## src/rtl/packet_serializer_pkg.sv

```systemverilog
// Shared constants and FSM state type for the packet serializer.
package packet_serializer_pkg;

  localparam int unsigned HEADER_SIZE = 64;
  localparam int unsigned FOOTER_SIZE = 64;
  localparam logic [63:0] FOOTER_WORD = 64'hA5A5_5A5A_C0DE_F00D;
  localparam logic [7:0]  ASCII_CR    = 8'h0D;

  typedef enum logic [1:0] {
    IDLE = 2'd0,
    LOAD = 2'd1,
    SEND = 2'd2,
    TERM = 2'd3
  } state_e;

endpackage

```

## src/rtl/packet_serializer_hex_ascii_enc.sv

```systemverilog
// Combinational nibble to upper-case ASCII hex digit encoder.
module hex_ascii_enc (
  input  logic [3:0] nibble,
  output logic [7:0] ascii_c
);

  // '0'..'9' are 0x30..0x39, 'A'..'F' are 0x41..0x46 (0x37 + 10..15).
  always_comb begin
    if (nibble < 4'd10) begin
      ascii_c = 8'h30 + 8'(nibble);
    end else begin
      ascii_c = 8'h37 + 8'(nibble);
    end
  end

endmodule

```

## src/rtl/packet_serializer.sv

```systemverilog
// Snapshots a free-running timestamp and the correlator accumulators, then
// streams {timestamp, pulses, footer} MSB first over a valid/ready byte port.
module packet_serializer
  import packet_serializer_pkg::*;
#(
  parameter int unsigned PAYLOAD_SIZE = 48,
  parameter int unsigned BINARY       = 0
) (
  input  logic                    clk,
  input  logic                    reset,
  input  logic                    start,
  input  logic [PAYLOAD_SIZE-1:0] pulses,
  output logic                    clear_acc,
  output logic [7:0]              tx_data,
  output logic                    tx_valid,
  input  logic                    tx_ready,
  output logic                    busy,
  output logic                    overrun
);

  localparam int unsigned PACKET_SIZE = HEADER_SIZE + PAYLOAD_SIZE + FOOTER_SIZE;
  localparam int unsigned STEP        = (BINARY != 0) ? 8 : 4;
  localparam int unsigned NUM_XFER    = PACKET_SIZE / STEP;
  localparam int unsigned CNT_W       = $clog2(PACKET_SIZE / 4) + 1;

  state_e                 state_q, state_d;
  logic [63:0]            timestamp_q, timestamp_d;
  logic [PACKET_SIZE-1:0] shift_q, shift_d;
  logic [CNT_W-1:0]       cnt_q, cnt_d;
  logic                   overrun_q, overrun_d;
  logic                   clear_acc_q, clear_acc_d;
  logic                   tx_valid_q, tx_valid_d;
  logic [7:0]             tx_data_q, tx_data_d;
  logic                   busy_q, busy_d;

  logic       xfer_c;
  logic [3:0] nib_c;
  logic [7:0] hex_c;
  logic [7:0] byte_c;

  assign xfer_c = tx_valid_q & tx_ready;

  // Next-state, shift register, transfer counter and sticky overrun.
  always_comb begin
    state_d     = state_q;
    shift_d     = shift_q;
    cnt_d       = cnt_q;
    timestamp_d = timestamp_q + 64'd1;
    overrun_d   = overrun_q | (start & (state_q != IDLE));
    case (state_q)
      IDLE: begin
        if (start) begin
          state_d = LOAD;
        end
      end
      LOAD: begin
        shift_d = {timestamp_q, pulses, FOOTER_WORD};
        cnt_d   = CNT_W'(NUM_XFER);
        state_d = SEND;
      end
      SEND: begin
        if (xfer_c) begin
          shift_d = shift_q << STEP;
          cnt_d   = cnt_q - CNT_W'(1);
          if (cnt_q == CNT_W'(1)) begin
            state_d = (BINARY != 0) ? IDLE : TERM;
          end
        end
      end
      TERM: begin
        if (xfer_c) begin
          state_d = IDLE;
        end
      end
      default: state_d = IDLE;
    endcase
  end

  // The next offered byte comes from the post-shift register so it is
  // registered alongside the shift and stays put while stalled.
  assign nib_c = shift_d[PACKET_SIZE-1 -: 4];

  hex_ascii_enc u_hex_ascii_enc (
    .nibble  (nib_c),
    .ascii_c (hex_c)
  );

  assign byte_c = (BINARY != 0) ? shift_d[PACKET_SIZE-1 -: 8] : hex_c;

  // Registered outputs follow the next state.
  always_comb begin
    tx_valid_d  = 1'b0;
    tx_data_d   = 8'h00;
    busy_d      = (state_d != IDLE);
    clear_acc_d = (state_d == LOAD);
    case (state_d)
      SEND: begin
        tx_valid_d = 1'b1;
        tx_data_d  = byte_c;
      end
      TERM: begin
        tx_valid_d = 1'b1;
        tx_data_d  = ASCII_CR;
      end
      default: ;
    endcase
  end

  always_ff @(posedge clk or negedge reset) begin
    if (!reset) begin
      state_q     <= IDLE;
      timestamp_q <= 64'd0;
      shift_q     <= '0;
      cnt_q       <= '0;
      overrun_q   <= 1'b0;
      clear_acc_q <= 1'b0;
      tx_valid_q  <= 1'b0;
      tx_data_q   <= 8'h00;
      busy_q      <= 1'b0;
    end else begin
      state_q     <= state_d;
      timestamp_q <= timestamp_d;
      shift_q     <= shift_d;
      cnt_q       <= cnt_d;
      overrun_q   <= overrun_d;
      clear_acc_q <= clear_acc_d;
      tx_valid_q  <= tx_valid_d;
      tx_data_q   <= tx_data_d;
      busy_q      <= busy_d;
    end
  end

  assign clear_acc = clear_acc_q;
  assign tx_valid  = tx_valid_q;
  assign tx_data   = tx_data_q;
  assign busy      = busy_q;
  assign overrun   = overrun_q;

endmodule

```

## config.mk

```make
export PLATFORM = ihp-sg13g2
export DESIGN_NAME = packet_serializer
export DESIGN_NICKNAME = d
export VERILOG_FILES = /design/src/rtl/packet_serializer_pkg.sv /design/src/rtl/packet_serializer_hex_ascii_enc.sv /design/src/rtl/packet_serializer.sv
export SDC_FILE = /design/constraint.sdc
export NUM_CORES = 1
export LEC_CHECK = 0
export ABC_CLOCK_PERIOD_IN_PS = 2300
export BUFFER_PORTS_ARGS = -buffer_cell sg13g2_buf_2
export CORE_MARGIN = 35
export CORE_UTILIZATION = 25
export DETAILED_ROUTE_END_ITERATION = 7
export GPL_TIMING_DRIVEN = 0
export SETUP_SLACK_MARGIN = 0.1
export SLEW_MARGIN = 10
export SYNTH_ARGS = -nofsm -noshare
export SYNTH_HDL_FRONTEND = slang
export SYNTH_SLANG_ARGS = --single-unit
```

## constraint.sdc

```tcl
create_clock -name clk -period 2.3 [get_ports clk]
set_clock_uncertainty 0.05 [all_clocks]
set_input_delay 0.23 -clock clk [delete_from_list [all_inputs] [get_ports clk]]
set_output_delay 0.23 -clock clk [all_outputs]
set_load 0.03 [all_outputs]
```

==> impl_results.md <==
* Status: finished clean
* WP data arrival at between 2 and 2.5 ns
* Highest clock rate at 0.5135 GHz
* WP data required at 2.38 ns
* Cell count of the worst hold path at 3
* Maximum number of pins on one net before global-route repair at 9
* RSZ-0062 raised after global routing: false
* Tap Cells at 0
* Crit path time final at a little under 2 ns
* Vias in the first global route at between 8000 and 9000
* Pwr Total at between 10000 and 15000 uW
* Via count at between 8000 and 9000
* Max Fanout on Critical Path at 8
* Final Cell Area at 22480 um^2
* CTS root buffer: buf_16
* Cell taking the most area after synthesis: dfrbpq_1
* Peak VDD IR at between 10 and 15 mV
* Hold path startpoint: start
* #FFs+latches synth at 242
* Max-fanout violation count at 0
* End of the worst register-to-register path: shift_q[105]
* CTS H-tree depth at 3
* Synthesized Nets at about 1100
* DP Cell Count at approximately 1200
* Final Max Tran Viols at 0
* Area grow syn2layout at 16.57%
* Clk slew on worst S/H paths at 0.02 ns
* Drt wl/cell at about 29 um
* Port Buf Inserts at between 60 and 70
* Rows at just over 70
* Vias/cell at 6.377
* Metal3 WL at about 19000 um
* Number of DRC markers in iteration 0 at ~360
* CTS tree: built
* Post-Place Cell Area at around 21000 um^2
* Cells after Synth at ~1100
* Initial antenna violation count at 0
* # IOs at 64
* Synth top area share at 61.49%
* Sequential area share after synthesis at 61.49%
* Filler Cell Count at a little under 5000
* Hold/Removal Path Class: in2reg
* R2R depth at 9
* # nets final at between 1000 and 1500
* Syn Area/Cell at between 15 and 20 um^2
* PD cells at approximately 600 nW/um^2
* Gr usage total at 3.980%
* Fraction of layout cells with a size suffix above 1 at approximately a tenth
* Metal4 WL at approximately 490 um
* Initial Util at ~26%
* Setup-failing EPs final at 0
* DRC at 0
* Worst hold endpoint: clear_acc
* Worst r2r src: state_q[1]
* Grt ovf at 0
* Lkg Pwr at between 3 and 4 uW
* Largest cells by area after synthesis: dfrbpq_1 (61%), nand2_1 (9.4%), a22oi_1 (6.4%)
* Core Area at approximately 76000 um^2
* Final Instance Count excl. Fillers at ~1300
* Wirelength, routed at about 37000 um
* Fin crit share at around 85%
* Post-layout util at approximately 30%
* Die width at roughly 350 um
* Post-DRT Antenna Nets at 0
* Slew at the pin with the worst max-slew slack at 0.4020 ns
* Skew-Pair Late Insertion Delay at about 0.26 ns
* GPL Wtd Cong at about 0.5
* Multi-input logic area at ~6400 um^2
* CP endpoint kind: flop
* Clock Tree Buf Depth at 3
* Synth cell types at 32
* Fin. Hold Viols at 0
* Final antenna diode count at 0
* Relative slew slack at roughly 84%
* CTS Hold Buffers Added at 0
* DRT Pass-1 Iters at 4
* First-pass GRT wire length at between 50000 and 60000 um
* Die H at ~350 um
* Wl on Metal2 at about 18000 um
* Die area at roughly 120000 um^2
* Crit Path Category: reg2reg
* Register Area at approximately 12000 um^2
* Min Hold Slack at 0.1078 ns
* R2R Setup Slk at 0.35 ns
* Yosys warning count at 1
* Synth Cell Area at approximately 19000 um^2
* Hpwl dp at around 28000 um
* CP startpoint kind: flop
* CTS Buf Count at 40
* Max_cap viols at 0
* Clk sink count at roughly 240
-- power breakdown --
| part | internal (uW) | switching (uW) |
|---|---|---|
| clock network | 2660 | 1280 |
| logic | 711 | 1270 |
| registers | 7270 | 360 |
-- repair_timing --
action | CTS | global route
resized for setup | 0 | 2
setup buffers | 0 | 0
endpoints found under the setup margin | 0 | 7
-- worst max-delay path: stages, from the launching register on --
cell	delay [ns]
dfrbpq_1	0.18
buf_2	0.12
nand2_1	0.09
nor2_1	0.07
buf_1	0.13
buf_1	0.26
buf_1	0.24
buf_1	0.30
a22oi_1	0.30
nand2_1	0.08
-- kinds of logic (layout without fill, tap and decap cells) --
kind of cell              count (synthesis)  count (layout)  share of synthesized area, %
DFF                                     242             242                         61.49
buffers and inverters                   147             351                         5.496
other                                     1               1                       0.03764
and+or+nand+nor                         404             404                         17.49
xor gates and xnor gates                 64              64                         4.819
muxes                                     1               1                       0.09411
AOI/OAI and AO/OA                       200             200                         10.57
-- layout make-up --
type                    count  share of cell area (%)
inverters                  64                   1.550
clock buffers              42                   8.475
tie cells                   1                 0.03229
repair buffers            162                   5.739
plain buffers              83                   3.164
multi-input cells         669                   28.30
flip-flops and latches    242                   52.74
-- cell usage after synthesis, drive strengths merged --
cell type / n
nand2: 249
dfrbpq: 242
a22oi: 113
buf: 83
o21ai: 72
inv: 64
nand3: 45
xnor2: 45
nand4: 26
xor2: 19
nor3: 17
nor4: 13
nor2: 12
a21oi: 9
nor2b: 9
and2: 8
a21o: 5
or2: 5
and4: 4
nand3b: 4
or3: 4
and3: 3
nand2b: 3
or4: 2
a221oi: 1
mux2: 1
tielo: 1
-- worst max path at each step --
stage	from	endpoint	slack, ns	depth (start not counted)
final	state_q[1]	shift_q[105]	0.35	9
after global routing	state_q[1]	shift_q[105]	0.11	9
after CTS	state_q[0]	shift_q[105]	0.21	10
after detailed placement	tx_ready	shift_q[103]	0.22	9
after global placement	reset	shift_q[85]	-1.30	1
after floorplan	timestamp_q[1]	timestamp_q[40]	0.91	8
-- metal layers --
layer | share of wire [%] | up-vias | track usage, %
Metal1 | - | 4203 | -
Metal2 | 48 | 3747 | 8.684
Metal3 | 51 | 102 | 7.322
Metal4 | 1.3 | 2 | 0.01027
Metal5 | 0.016 | - | 0
-- cells in the final DEF, fill, tap and decap left out, types with 4 or more instances in the layout --
cell      count
buf_1       161
xnor2_1      45
o21ai_1      72
nand3b_1      4
a21o_1        5
nand4_1      26
xor2_1       19
or3_1         4
a22oi_1     113
nand2_1     249
nor4_1       10
nor3_1       17
a21oi_1       9
nor2_1       11
nand3_1      45
buf_2        76
dfrbpq_1    242
inv_1        64
buf_16       42
and2_1        8
or2_1         5
and4_1        4
buf_4         5
nor2b_1       9
-- registers in the layout, summed over array words and instances (netlist names) --
register and count:
shift_q 160, timestamp_q 64, cnt_q 7, tx_data 6, state_q 2, busy 1
clear_acc 1, overrun 1
-- stage by stage --
stage	setup TNS, ns	setup WS, ns
2_1_floorplan	0	0.9084
6_report	0	0.3525
3_5_place_dp	0	0.2221
5_1_grt	0	0.1150
3_3_place_gp	-278.84	-1.299
4_1_cts	0	0.2092
(Power assumes the default switching activity.)
